$ cat config.mk
export PLATFORM = ihp-sg13g2
export DESIGN_NAME = cmd_deframer_flat
export DESIGN_NICKNAME = d
export VERILOG_FILES = /design/src/rtl/cmd_deframer_if.sv /design/src/rtl/cmd_deframer.sv /design/src/flat_wrapper.sv
export SDC_FILE = /design/constraint.sdc
export NUM_CORES = 1
export LEC_CHECK = 0
export BUFFER_PORTS_ARGS = -buffer_cell sg13g2_buf_4
export CAP_MARGIN = 25
export CORE_ASPECT_RATIO = 1.2
export CORE_UTILIZATION = 54
export CTS_BUF_LIST = sg13g2_buf_8
export DETAILED_ROUTE_END_ITERATION = 6
export PLACE_DENSITY_LB_ADDON = 0.1
export SETUP_SLACK_MARGIN = 0.4
export SLEW_MARGIN = 20
export SYNTH_ARGS = -nofsm -noshare
export SYNTH_HDL_FRONTEND = slang
export SYNTH_SLANG_ARGS = --single-unit
$ cat constraint.sdc
create_clock -name clk -period 1.1 [get_ports clk]
set_input_delay 0.22 -clock clk [delete_from_list [all_inputs] [get_ports clk]]
set_output_delay 0.22 -clock clk [all_outputs]
set_load 0.02 [all_outputs]
$ cat src/rtl/cmd_deframer_if.sv
// Byte-stream input and per-channel command output bundle for cmd_deframer.
interface cmd_deframer_if #(
  parameter int unsigned NBYTES = 4,
  parameter int unsigned NCH    = 4
);
  logic [7:0]          Q;
  logic                nRx;
  logic [8*NBYTES-1:0] cmd_data;
  logic [NCH-1:0]      cmd_valid;
  logic [NCH-1:0]      cmd_ready;
  logic                busy;
  logic                chk_err;
  logic                ch_err;
  logic                tmo_err;
  logic                drop_err;

  // Byte source and command consumer side.
  modport master (
    output Q, nRx, cmd_ready,
    input  cmd_data, cmd_valid, busy, chk_err, ch_err, tmo_err, drop_err
  );

  // Deframer side.
  modport slave (
    input  Q, nRx, cmd_ready,
    output cmd_data, cmd_valid, busy, chk_err, ch_err, tmo_err, drop_err
  );
endinterface

$ cat src/rtl/cmd_deframer.sv
// Command deframer: HEADER, CH, NBYTES payload, XOR checksum -> one-hot
// per-channel command with valid/ready handshake and single-cycle error pulses.
module cmd_deframer #(
  parameter int unsigned NBYTES  = 4,
  parameter int unsigned NCH     = 4,
  parameter logic [7:0]  HEADER  = 8'hF0,
  parameter int unsigned TIMEOUT = 255
) (
  input  logic          clk,
  input  logic          nRst,
  cmd_deframer_if.slave bus
);

  localparam int unsigned PW  = 8 * NBYTES;
  localparam int unsigned CW  = $clog2(NBYTES + 1);
  localparam int unsigned CHW = (NCH > 1) ? $clog2(NCH) : 1;
  localparam int unsigned TW  = 16;

  typedef enum logic [2:0] {
    S_IDLE,
    S_CHAN,
    S_PAYLOAD,
    S_CHECK,
    S_OUT
  } state_e;

  state_e          state_q, state_d;
  logic [CHW-1:0]  ch_q, ch_d;
  logic [CW-1:0]   cnt_q, cnt_d;
  logic [7:0]      xor_q, xor_d;
  logic [PW-1:0]   pay_q, pay_d;
  logic [TW-1:0]   idle_q, idle_d;

  logic [PW-1:0]   data_q, data_d;
  logic [NCH-1:0]  valid_q, valid_d;
  logic            busy_q, busy_d;
  logic            chk_err_q, chk_err_d;
  logic            ch_err_q, ch_err_d;
  logic            tmo_err_q, tmo_err_d;
  logic            drop_err_q, drop_err_d;

  logic            rx_c;
  logic            ch_bad_c;
  logic            chk_ok_c;
  logic            tmo_hit_c;
  logic            in_frame_c;
  logic            last_byte_c;
  logic            ready_sel_c;
  logic [NCH-1:0]  ch_onehot_c;

  assign rx_c        = !bus.nRx;
  assign ch_bad_c    = 32'(bus.Q) >= NCH;
  assign chk_ok_c    = (bus.Q == xor_q);
  assign tmo_hit_c   = (idle_q == TW'(TIMEOUT - 1));
  assign in_frame_c  = (state_q == S_CHAN) || (state_q == S_PAYLOAD) || (state_q == S_CHECK);
  assign last_byte_c = (cnt_q == CW'(NBYTES - 1));
  assign ch_onehot_c = NCH'(1) << ch_q;
  // Only the addressed channel's ready can retire the command.
  assign ready_sel_c = |(bus.cmd_ready & ch_onehot_c);

  // State, datapath and registered outputs; synchronous active-low reset.
  always_ff @(posedge clk) begin
    if (!nRst) begin
      state_q    <= S_IDLE;
      ch_q       <= '0;
      cnt_q      <= '0;
      xor_q      <= '0;
      pay_q      <= '0;
      idle_q     <= '0;
      data_q     <= '0;
      valid_q    <= '0;
      busy_q     <= 1'b0;
      chk_err_q  <= 1'b0;
      ch_err_q   <= 1'b0;
      tmo_err_q  <= 1'b0;
      drop_err_q <= 1'b0;
    end else begin
      state_q    <= state_d;
      ch_q       <= ch_d;
      cnt_q      <= cnt_d;
      xor_q      <= xor_d;
      pay_q      <= pay_d;
      idle_q     <= idle_d;
      data_q     <= data_d;
      valid_q    <= valid_d;
      busy_q     <= busy_d;
      chk_err_q  <= chk_err_d;
      ch_err_q   <= ch_err_d;
      tmo_err_q  <= tmo_err_d;
      drop_err_q <= drop_err_d;
    end
  end

  // Next state and frame datapath; an accepted byte always beats the timeout.
  always_comb begin
    state_d = state_q;
    ch_d    = ch_q;
    cnt_d   = cnt_q;
    xor_d   = xor_q;
    pay_d   = pay_q;
    idle_d  = '0;
    if (in_frame_c && !rx_c) begin
      if (tmo_hit_c) begin
        state_d = S_IDLE;
      end else begin
        idle_d = idle_q + TW'(1);
      end
    end else begin
      case (state_q)
        S_IDLE: begin
          if (rx_c && (bus.Q == HEADER)) begin
            state_d = S_CHAN;
          end
        end
        S_CHAN: begin
          if (ch_bad_c) begin
            state_d = S_IDLE;
          end else begin
            state_d = S_PAYLOAD;
            ch_d    = CHW'(bus.Q);
            cnt_d   = '0;
            xor_d   = bus.Q;
          end
        end
        S_PAYLOAD: begin
          pay_d = (pay_q << 8) | PW'(bus.Q);
          xor_d = xor_q ^ bus.Q;
          if (last_byte_c) begin
            state_d = S_CHECK;
          end else begin
            cnt_d = cnt_q + CW'(1);
          end
        end
        S_CHECK: begin
          state_d = chk_ok_c ? S_OUT : S_IDLE;
        end
        S_OUT: begin
          if (ready_sel_c) begin
            state_d = S_IDLE;
          end
        end
        default: begin
          state_d = S_IDLE;
        end
      endcase
    end
  end

  // Next values of the registered outputs; each error belongs to one state.
  always_comb begin
    data_d     = data_q;
    valid_d    = '0;
    busy_d     = (state_d != S_IDLE);
    chk_err_d  = 1'b0;
    ch_err_d   = 1'b0;
    tmo_err_d  = 1'b0;
    drop_err_d = 1'b0;
    if (state_d == S_OUT) begin
      valid_d = ch_onehot_c;
    end
    if ((state_q == S_CHECK) && rx_c && chk_ok_c) begin
      data_d = pay_q;
    end
    case (state_q)
      S_CHAN:  ch_err_d   = rx_c && ch_bad_c;
      S_CHECK: chk_err_d  = rx_c && !chk_ok_c;
      S_OUT:   drop_err_d = rx_c;
      default: ;
    endcase
    tmo_err_d = in_frame_c && !rx_c && tmo_hit_c;
  end

  assign bus.cmd_data  = data_q;
  assign bus.cmd_valid = valid_q;
  assign bus.busy      = busy_q;
  assign bus.chk_err   = chk_err_q;
  assign bus.ch_err    = ch_err_q;
  assign bus.tmo_err   = tmo_err_q;
  assign bus.drop_err  = drop_err_q;

endmodule
$ cat src/flat_wrapper.sv
// flat-port wrapper written by rule: the top's interface ports become plain ports
module cmd_deframer_flat 
#(
  parameter int unsigned NBYTES  = 4,
  parameter int unsigned NCH     = 4,
  parameter logic [7:0]  HEADER  = 8'hF0,
  parameter int unsigned TIMEOUT = 255
)
  (clk, nRst, bus_Q, bus_nRx, bus_cmd_ready, bus_cmd_data, bus_cmd_valid, bus_busy, bus_chk_err, bus_ch_err, bus_tmo_err, bus_drop_err);
  cmd_deframer_if #(.NBYTES(NBYTES), .NCH(NCH)) bus_i ();
  input  logic clk;
  input  logic nRst;
  input wire logic [$bits(bus_i.Q)-1:0] bus_Q;
  input wire logic [$bits(bus_i.nRx)-1:0] bus_nRx;
  input wire logic [$bits(bus_i.cmd_ready)-1:0] bus_cmd_ready;
  output wire logic [$bits(bus_i.cmd_data)-1:0] bus_cmd_data;
  output wire logic [$bits(bus_i.cmd_valid)-1:0] bus_cmd_valid;
  output wire logic [$bits(bus_i.busy)-1:0] bus_busy;
  output wire logic [$bits(bus_i.chk_err)-1:0] bus_chk_err;
  output wire logic [$bits(bus_i.ch_err)-1:0] bus_ch_err;
  output wire logic [$bits(bus_i.tmo_err)-1:0] bus_tmo_err;
  output wire logic [$bits(bus_i.drop_err)-1:0] bus_drop_err;
  assign bus_i.Q = bus_Q;
  assign bus_i.nRx = bus_nRx;
  assign bus_i.cmd_ready = bus_cmd_ready;
  assign bus_cmd_data = bus_i.cmd_data;
  assign bus_cmd_valid = bus_i.cmd_valid;
  assign bus_busy = bus_i.busy;
  assign bus_chk_err = bus_i.chk_err;
  assign bus_ch_err = bus_i.ch_err;
  assign bus_tmo_err = bus_i.tmo_err;
  assign bus_drop_err = bus_i.drop_err;
  cmd_deframer #(.NBYTES(NBYTES), .NCH(NCH), .HEADER(HEADER), .TIMEOUT(TIMEOUT)) u_core (.clk(clk), .nRst(nRst), .bus(bus_i));
endmodule
==> flow_summary.yaml, run 1 <==
synth:
  synth_comb_area_leader: "simple AND/OR/NAND/NOR gates"
  muxShareOfSynthArea_pct: 5.01
  synth_area_leaders: "dfrbpq_1, a21oi_2, mux2_1"
  synth-simple-area-share_pct: 20.3
  synth_area_mm2: 0.00946
  syn_inst: 500
  synth-main-ff-cell: "dfrbpq_1"
  ys_warn_count: 1
  synth_xor_area_share_pct: 3.53
  ys_ff_latch: 105
  yosys.area.top_type: "dfrbpq_1"
  synth_top_cell_area_share_pct: 54.4
  synth.distinct_cells: 32
  synth_compound_area_share_pct: 9.99
  avgSynthCellArea_um2: 18.9
  seq_area_frac_synth_pct: 54.4
timing:
  timing.fmax_mhz: 816
  drv_fanout: 1
  hold_slack_ns: 0.198
  final-max-slew-violation-count: 0
  post-route-min-period_ns: 1.23
  period_share_pct: 111
  fin_worst_skew_ns: 0.00629
  hold_viol_final: 0
  worst_slack_ns: -0.126
  tightestPinTransition_ns: 0.222
  finalSetupViolations: 38
  slew_headroom_pct: 91.1
  rsz0062_at_grt: "yes"
clock_tree:
  numClockSinks: 105
  clk_latency_ns: 0.23
  cts_made_buffers: 17
  cts-root-buf: "buf_8"
  cts_tree: "built"
  htree_num_levels: 4
  clk_pin_slew_ns: 0.03
  cts_buffer_depth: 2
pwr:
  pwr-share-clk_pct: 28.3
  combPwrFrac_pct: 2.7
  intPower_mw: 6.40
  leakagePower_nw: 317
  power_density_mw_per_mm2: 534
  seq_power_share_pct: 69.0
  p_switching_mw: 1.09
  peakVddDrop_v: 0.0101
  p_sw_share_pct: 14.5
  power_mw: 7.49
place:
  dp_hpwl_mm: 12.5
  place_congestion: 0.493
  port_buffers: 55
floorplanning:
  tap_cells: 0
  die_y_um: 180
  die-area_mm2: 0.0280
  die_w_um: 156
  coreArea_mm2: 0.0169
  initial_core_util_pct: 56.1
  pin_count: 56
  rows: 37
worst_setup_path:
  end_kind: "register"
  worstPathArrival_ns: 1.33
  setup.worst_path.end: "u_core.bus.cmd_data[30]$_SDFFE_PN0P_"
  worst_r2r_path_depth: 9
  timing.rr.end: "u_core.bus.cmd_data[30]$_SDFFE_PN0P_"
  path_max_fanout: 8
  critPathRequiredTime_ns: 1.20
  regToRegStartpoint: "u_core.xor_q[5]$_SDFFE_PN0P_"
  startpoint_type: "register"
  worstSetupPathType: "reg -> reg"
  r2r_setup_slack_ns: -0.13
  cp-startpoint: "u_core.xor_q[5]$_SDFFE_PN0P_"
final_layout:
  layout_commonest_cell: "tiehi"
  syn2layout_area_growth_pct: 48.1
  drive_gt1_share_pct: 40.0
  diodes: 0
  mostFrequentLayoutCells: "tiehi, buf_1, buf_8, dfrbpq_1, a21oi_2"
  nNetsFinal: 828
outcome:
  status: "finished, violations left"
  violations: "fanout limit, setup timing"
routing:
  wl_per_cell_um: 22.2
  ant_nets: 0
  routed_via_density: 5.19
  drc: 0
  drt_pass1_iterations: 4
  initialDrtViolationCount: 273
  vias: 4279
  drt_wl_total_mm: 18.3
job:
  max_cap_violations: 0
global_route:
  grtUsageTotal_pct: 8.82
  grt_pass1_wl_mm: 27.9
  overflow: 0
  antenna_found_initial: 0
  grt_pass1_vias: 4341
  grt_max_degree: 17
min_path:
  min-delay-path-class: "in -> reg"
-- stage by stage --
| stage | setup slack [ns] | area, um^2 | util, % | TNS, ns | std cells |
|---|---|---|---|---|---|
| 6_report | -0.126 | 14000 | 83.1 | -3.53 | 825 |
| 5_1_grt | -0.222 | 14000 | 83.1 | -7.99 | 825 |
| 2_1_floorplan | -0.0526 | 10500 | - | -1.54 | 604 |
| 3_5_place_dp | -0.283 | 11700 | 69.5 | -11.97 | 731 |
| 3_3_place_gp | -0.261 | 11700 | 69.5 | -10.60 | 731 |
| 4_1_cts | -0.126 | 13500 | 80.4 | -3.57 | 807 |
-- flip-flops by register name (all words and copies together), names as in the netlist --
signal                flops
u_core.bus.busy           1
u_core.bus.ch_err         1
u_core.bus.chk_err        1
u_core.bus.cmd_data      32
u_core.bus.cmd_valid      4
u_core.bus.drop_err       1
u_core.bus.tmo_err        1
u_core.ch_q               2
u_core.cnt_q              3
u_core.idle_q            16
u_core.pay_q             32
u_core.state_q            3
u_core.xor_q              8
-- how the worst min path moves through the flow --
stage / end / cells after the start / slack (ns) / from
after floorplan: u_core.bus.cmd_data[30]$_SDFFE_PN0P_ / 2 / 0.27 / u_core.pay_q[30]$_SDFFE_PN0P_
after global placement: u_core.bus.cmd_data[29]$_SDFFE_PN0P_ / 2 / 0.29 / u_core.pay_q[29]$_SDFFE_PN0P_
after detailed placement: u_core.bus.cmd_data[27]$_SDFFE_PN0P_ / 2 / 0.29 / u_core.pay_q[27]$_SDFFE_PN0P_
after CTS: u_core.bus.drop_err$_SDFF_PN0_ / 3 / 0.19 / bus_nRx
after global routing: u_core.bus.drop_err$_SDFF_PN0_ / 3 / 0.18 / bus_nRx
final: u_core.bus.drop_err$_SDFF_PN0_ / 3 / 0.20 / bus_nRx
-- what timing repair did --
item,4_1_cts,5_1_grt
gates resized for setup,156,46
endpoints found under the setup margin,145,146
cloned,0,0
hold buffers,0,0
pin swaps,19,19
setup buffers,45,18
-- cell usage after synthesis (all sizes together) (10+ instances only) --
library cell and n:
dfrbpq 105, a21oi 65, nand2 62, nor2 46, nand2b 34, buf 33
and2 27, mux2 24, o21ai 20, inv 17, xnor2 13, nand4 12
xor2 10
-- kinds of logic after synthesis --
kind of cell / count (synthesis)
AOI/OAI and AO/OA: 85
buffers and inverters: 50
muxes: 25
other: 1
DFF: 105
xor gates and xnor gates: 23
and+or+nand+nor: 211
-- worst max-delay path: stages, from the launching register on --
cell and delay (ns):
dfrbpq_2 0.19, xnor2_1 0.09, nand4_1 0.12, buf_2 0.11, nor4_2 0.15, buf_8 0.13
buf_8 0.08, buf_2 0.07, nand2b_2 0.09, a21oi_2 0.05
-- metal layers --
layer / track usage, % / vias up / wire [um]
Metal3: 11.9 / 95 / 6700
Metal5: 0 / - / 0
Metal1: - / 2280 / -
Metal2: 24.9 / 1904 / 11100
Metal4: 0 / 0 / 458
-- layout make-up --
cell class	count	area, um^2
Sequential cell	105	5230
Multi-Input combinational cell	344	4020
Timing Repair Buffer	223	3430
Fill cell	582	2840
Tie cell	105	762
Clock buffer	17	401
Inverter	17	98.0
Clock inverter	14	76.2
-- power by group through the flow --
stage | Clock (mW) | Sequential, mW | Combinational [mW]
floorplan | 0 | 5.22 | 0.107
global placement | 0 | 5.22 | 0.176
detailed placement | 0 | 5.22 | 0.180
CTS | 2.17 | 5.17 | 0.186
global route | 2.32 | 5.16 | 0.224
finish | 2.12 | 5.17 | 0.200
Note: power is estimated with default switching activity, not from simulation.
==> run 2: changes to the inputs <==
Settings changed: CELL_PAD_IN_SITES_DETAIL_PLACEMENT from default to 1, CELL_PAD_IN_SITES_GLOBAL_PLACEMENT from default to 1, CORE_UTILIZATION 54 to 45.
Clock period 1.1 ns to 1 ns, I/O delays scaled along.
==> run 2 against run 1 <==
Effect of this change: the flow still finishes with violations (fanout limit, setup timing); non-clock buffer count is 4 lower; maximum frequency is 3.9% lower; clock skew hardly changed; worst hold slack worse by 0.0066 ns; clock power is 12% higher; critical path type unchanged; largest cell class unchanged; highest routed layer unchanged.
==> flow_summary.yaml, run 2 (synthesis results as in run 1) <==
clock_tree:
  cts_tree: "built"
  numClockSinks: 105
  htree_num_levels: 4
  cts-root-buf: "buf_8"
  cts_buffer_depth: 2
  clk_latency_ns: 0.24
  cts_made_buffers: 17
  clk_pin_slew_ns: 0.04
timing:
  slew_headroom_pct: 92.7
  finalSetupViolations: 100
  post-route-min-period_ns: 1.28
  period_share_pct: 128
  final-max-slew-violation-count: 0
  timing.fmax_mhz: 784
  hold_slack_ns: 0.191
  rsz0062_at_grt: "yes"
  fin_worst_skew_ns: 0.00617
  worst_slack_ns: -0.276
  hold_viol_final: 0
  tightestPinTransition_ns: 0.183
  drv_fanout: 1
pwr:
  peakVddDrop_v: 0.00783
  leakagePower_nw: 449
  power_density_mw_per_mm2: 602
global_route:
  overflow: 0
  grt_util_metal4_pct: 0.188
  antenna_found_initial: 0
  grt_pass1_vias: 4423
  grtUsageTotal_pct: 8.23
  grtUsagemetal3_pct: 10.1
  grt_use_metal2_pct: 24.7
  grt_max_degree: 17
  busiest_layer: "Metal2"
  grt_pass1_wl_mm: 30.0
routing:
  wl_metal3_mm: 6.76
  drt_wl_total_mm: 19.6
  ant_nets: 0
  vias: 4177
  metal2Wirelength_mm: 12.5
  wl_per_cell_um: 23.9
  initialDrtViolationCount: 144
  routed_via_density: 5.09
  wl_metal4_um: 395
  drt_pass1_iterations: 4
  drc: 0
min_path:
  hold_path_startpoint: "nRst"
  hold_path_depth: 3
  min-delay-path-class: "in -> reg"
worst_setup_path:
  regToRegStartpoint: "u_core.xor_q[0]$_SDFFE_PN0P_"
  critPathRequiredTime_ns: 1.11
  path_max_fanout: 6
  worst_r2r_path_depth: 9
  worstPathArrival_ns: 1.39
  timing.rr.end: "u_core.bus.cmd_data[20]$_SDFFE_PN0P_"
  end_kind: "register"
  setup.worst_path.end: "u_core.bus.cmd_data[20]$_SDFFE_PN0P_"
  worstSetupPathType: "reg -> reg"
  cp-startpoint: "u_core.xor_q[0]$_SDFFE_PN0P_"
  r2r_setup_slack_ns: -0.28
  startpoint_type: "register"
final_layout:
  final_cells: 820
  diodes: 0
  mostFrequentLayoutCells: "buf_1, tiehi, buf_8, dfrbpq_1, a21oi_2"
  drive_gt1_share_pct: 38.8
  final_area_mm2: 0.0138
  nNetsFinal: 824
  syn2layout_area_growth_pct: 45.7
place:
  place_area_mm2: 0.0119
  port_buffers: 55
  dp_worst_setup_slack_ns: -0.454
  dp_hpwl_mm: 14.0
  placed_cells: 740
  place_congestion: 0.478
floorplanning:
  die_y_um: 194
  die_w_um: 167
  tap_cells: 0
  initial_core_util_pct: 46.2
  coreArea_mm2: 0.0205
  die-area_mm2: 0.0324
  pin_count: 56
  rows: 41
outcome:
  violations: "fanout limit, setup timing"
  status: "finished, violations left"
job:
  max_cap_violations: 0
[run 2: changes by cell type in the layout (fill, tap and decap cells not counted), sizes merged]
cell,delta
buf,-4
inv,-1
[run 2: worst min-delay path by stage]
| stage | to |
|---|---|
| 2_1_floorplan | u_core.bus.drop_err$_SDFF_PN0_ |
| 3_3_place_gp | u_core.bus.cmd_data[30]$_SDFFE_PN0P_ |
| 3_5_place_dp | u_core.bus.cmd_data[30]$_SDFFE_PN0P_ |
| 4_1_cts | u_core.bus.ch_err$_SDFF_PN0_ |
| 5_1_grt | u_core.bus.ch_err$_SDFF_PN0_ |
| 6_report | u_core.bus.ch_err$_SDFF_PN0_ |
[run 2: stage by stage]
stage,TNS (ns),power (mW),utilization (%)
2_1_floorplan,-4.57,5.87,-
3_3_place_gp,-19.22,5.94,58.2
3_5_place_dp,-23.58,5.95,58.2
4_1_cts,-13.86,8.31,65.9
5_1_grt,-21.87,8.52,67.4
6_report,-14.18,8.29,67.4
[run 2: repair_timing]
item,CTS,global route
pin swaps,22,24
gates resized for setup,125,41
setup buffers,34,16
hold buffers,0,0
setup endpoints to repair,146,146
[run 2: critical path, stage by stage, from the launching register on]
cell and delay (ns):
dfrbpq_1 0.19, xnor2_1 0.11, nand4_1 0.14, buf_2 0.12
nor4_2 0.15, buf_8 0.14, buf_8 0.09, buf_8 0.08
nand2b_1 0.08, a21oi_2 0.06
[run 2: cell type report]
| type | count | area [um^2] |
|---|---|---|
| sequential | 105 | 5230 |
| timing repair buffer | 219 | 3230 |
| fill | 1244 | 6670 |
| clock buffer | 17 | 401 |
| tie | 105 | 762 |
| clock inverter | 13 | 70.8 |
| multi-input combinational | 344 | 4000 |
| inverter | 17 | 92.5 |
[run 2: report_power, final]
group / internal [mW] / switching [mW]
clock: 1.28 / 1.10
combinational: 0.0778 / 0.154
sequential: 5.68 / 0.0000838
[run 2: layer usage]
layer,part of all wire (%),vias up
Metal1,-,2273
Metal2,64,1856
Metal3,34,48
Metal4,2.0,0
Metal5,0,-
==> run 3: changes to the inputs <==
Settings changed: CTS_BUF_LIST sg13g2_buf_8 to sg13g2_buf_2 sg13g2_buf_4 sg13g2_buf_8, GPL_ROUTABILITY_DRIVEN from default to 0.
==> run 3 against run 2 <==
Effect of this change: the run still ends with fanout limit, setup timing unresolved; critical path depth did not move; clock skew barely moved; routed wire length rose by 0.27%; worst setup slack improved by 0.011 ns; worst hold slack improved by 0.0060 ns; sequential share of layout area fell by 0.065 points; clock power rose by 3%; sequential power barely moved.
==> flow_summary.yaml, run 3 (synthesis results as in run 1) <==
clock_tree:
  clk_pin_slew_ns: 0.03
  htree_num_levels: 4
  cts_buffer_depth: 2
  cts-hold-fix-buffers: 0
  cts-root-buf: "buf_8"
  numClockSinks: 105
  cts_tree: "built"
  clk_latency_ns: 0.24
  cts_made_buffers: 17
routing:
  drt_pass1_iterations: 4
  drt_wl_total_mm: 19.7
  wl_metal4_um: 440
  ant_nets: 0
  routed_via_density: 5.10
  drc: 0
  vias: 4195
  wl_metal3_mm: 6.70
  metal2Wirelength_mm: 12.5
  initialDrtViolationCount: 167
  wl_per_cell_um: 23.9
final_layout:
  mostFrequentLayoutCells: "buf_1, tiehi, buf_8, dfrbpq_1, a21oi_2"
  layout_commonest_cell: "buf_1"
  nNetsFinal: 826
  final_cells: 822
  drive_gt1_share_pct: 39.5
  diodes: 0
  syn2layout_area_growth_pct: 46.0
floorplanning:
  coreArea_mm2: 0.0205
  tap_cells: 0
  rows: 41
  die_w_um: 167
  pin_count: 56
  die-area_mm2: 0.0324
  initial_core_util_pct: 46.2
  die_y_um: 194
global_route:
  grt_max_degree: 17
  grt_pass1_vias: 4425
  grt_pass1_wl_mm: 30.2
  antenna_found_initial: 0
  overflow: 0
  grtUsageTotal_pct: 8.30
timing:
  hold_viol_final: 0
  worst_slack_ns: -0.265
  hold_slack_ns: 0.197
  rsz0062_at_grt: "yes"
  fin_worst_skew_ns: 0.00601
  period_share_pct: 126
  slew_headroom_pct: 92.5
  drv_fanout: 1
  tightestPinTransition_ns: 0.187
  timing.fmax_mhz: 791
  finalSetupViolations: 100
  final-max-slew-violation-count: 0
  post-route-min-period_ns: 1.26
pwr:
  power_density_mw_per_mm2: 606
  leakagePower_nw: 448
  peakVddDrop_v: 0.00837
outcome:
  violations: "fanout limit, setup timing"
  status: "finished, violations left"
place:
  port_buffers: 55
  dp_hpwl_mm: 14.0
  placed_cells: 740
worst_setup_path:
  end_kind: "register"
  startpoint_type: "register"
  critPathRequiredTime_ns: 1.12
  path_max_fanout: 6
  worstSetupPathType: "reg -> reg"
  worstPathArrival_ns: 1.38
job:
  max_cap_violations: 0
min_path:
  min-delay-path-class: "in -> reg"
run 3: cell count changes in the layout (fill, tap and decap cells not counted):
cell,change
buf_1,+2
buf_2,+7
buf_8,-1
inv_1,-7
inv_2,+1
run 3: metal layers:
metal / share of wire (%) / track usage (%)
Metal2: 64 / 24.9
Metal3: 34 / 10.2
Metal4: 2.2 / 0.188
Metal5: 0 / 0
run 3: layout make-up:
class | count | area (um^2)
Fill cell | 1241 | 6650
Sequential cell | 105 | 5230
Multi-Input combinational cell | 344 | 4000
Timing Repair Buffer | 221 | 3230
Tie cell | 105 | 762
Clock buffer | 23 | 455
Inverter | 17 | 94.3
Clock inverter | 7 | 38.1
run 3: worst paths after layout:
path	start	end	slack [ns]	cells past startpoint
hold reg to reg	u_core.pay_q[27]$_SDFFE_PN0P_	u_core.bus.cmd_data[27]$_SDFFE_PN0P_	0.30	2
hold / removal	nRst	u_core.bus.ch_err$_SDFF_PN0_	0.20	3
setup reg to reg	u_core.xor_q[7]$_SDFFE_PN0P_	u_core.bus.cmd_data[20]$_SDFFE_PN0P_	-0.26	9
setup / recovery	u_core.xor_q[7]$_SDFFE_PN0P_	u_core.bus.cmd_data[20]$_SDFFE_PN0P_	-0.26	9
run 3: what timing repair did:
action                     in CTS  in global routing
resized for setup             124                 42
pin swaps                      22                 25
setup buffers                  34                 18
setup endpoints to repair     146                146
run 3: critical path, cell delays in order, from the launching register on:
cell	delay [ns]
dfrbpq_2	0.19
xnor2_1	0.08
nand4_1	0.12
buf_2	0.11
nor4_2	0.20
buf_8	0.14
buf_8	0.09
buf_8	0.08
nand2b_1	0.08
a21oi_2	0.06
run 3: report_power, final:
group	switching, mW	internal, mW
combinational	0.153	0.0766
clock	1.08	1.38
sequential	0.0000831	5.68
run 3: through the flow:
stage | cell area (um^2) | utilization [%] | setup WS [ns] | power (mW) | TNS [ns]
after floorplan | 10600 | - | -0.138 | 5.87 | -4.57
after global placement | 11900 | 58.2 | -0.333 | 5.94 | -19.22
after detailed placement | 11900 | 58.2 | -0.454 | 5.95 | -23.58
after CTS | 13500 | 65.9 | -0.316 | 8.41 | -13.90
after global routing | 13800 | 67.5 | -0.369 | 8.61 | -21.93
final | 13800 | 67.5 | -0.265 | 8.37 | -13.80
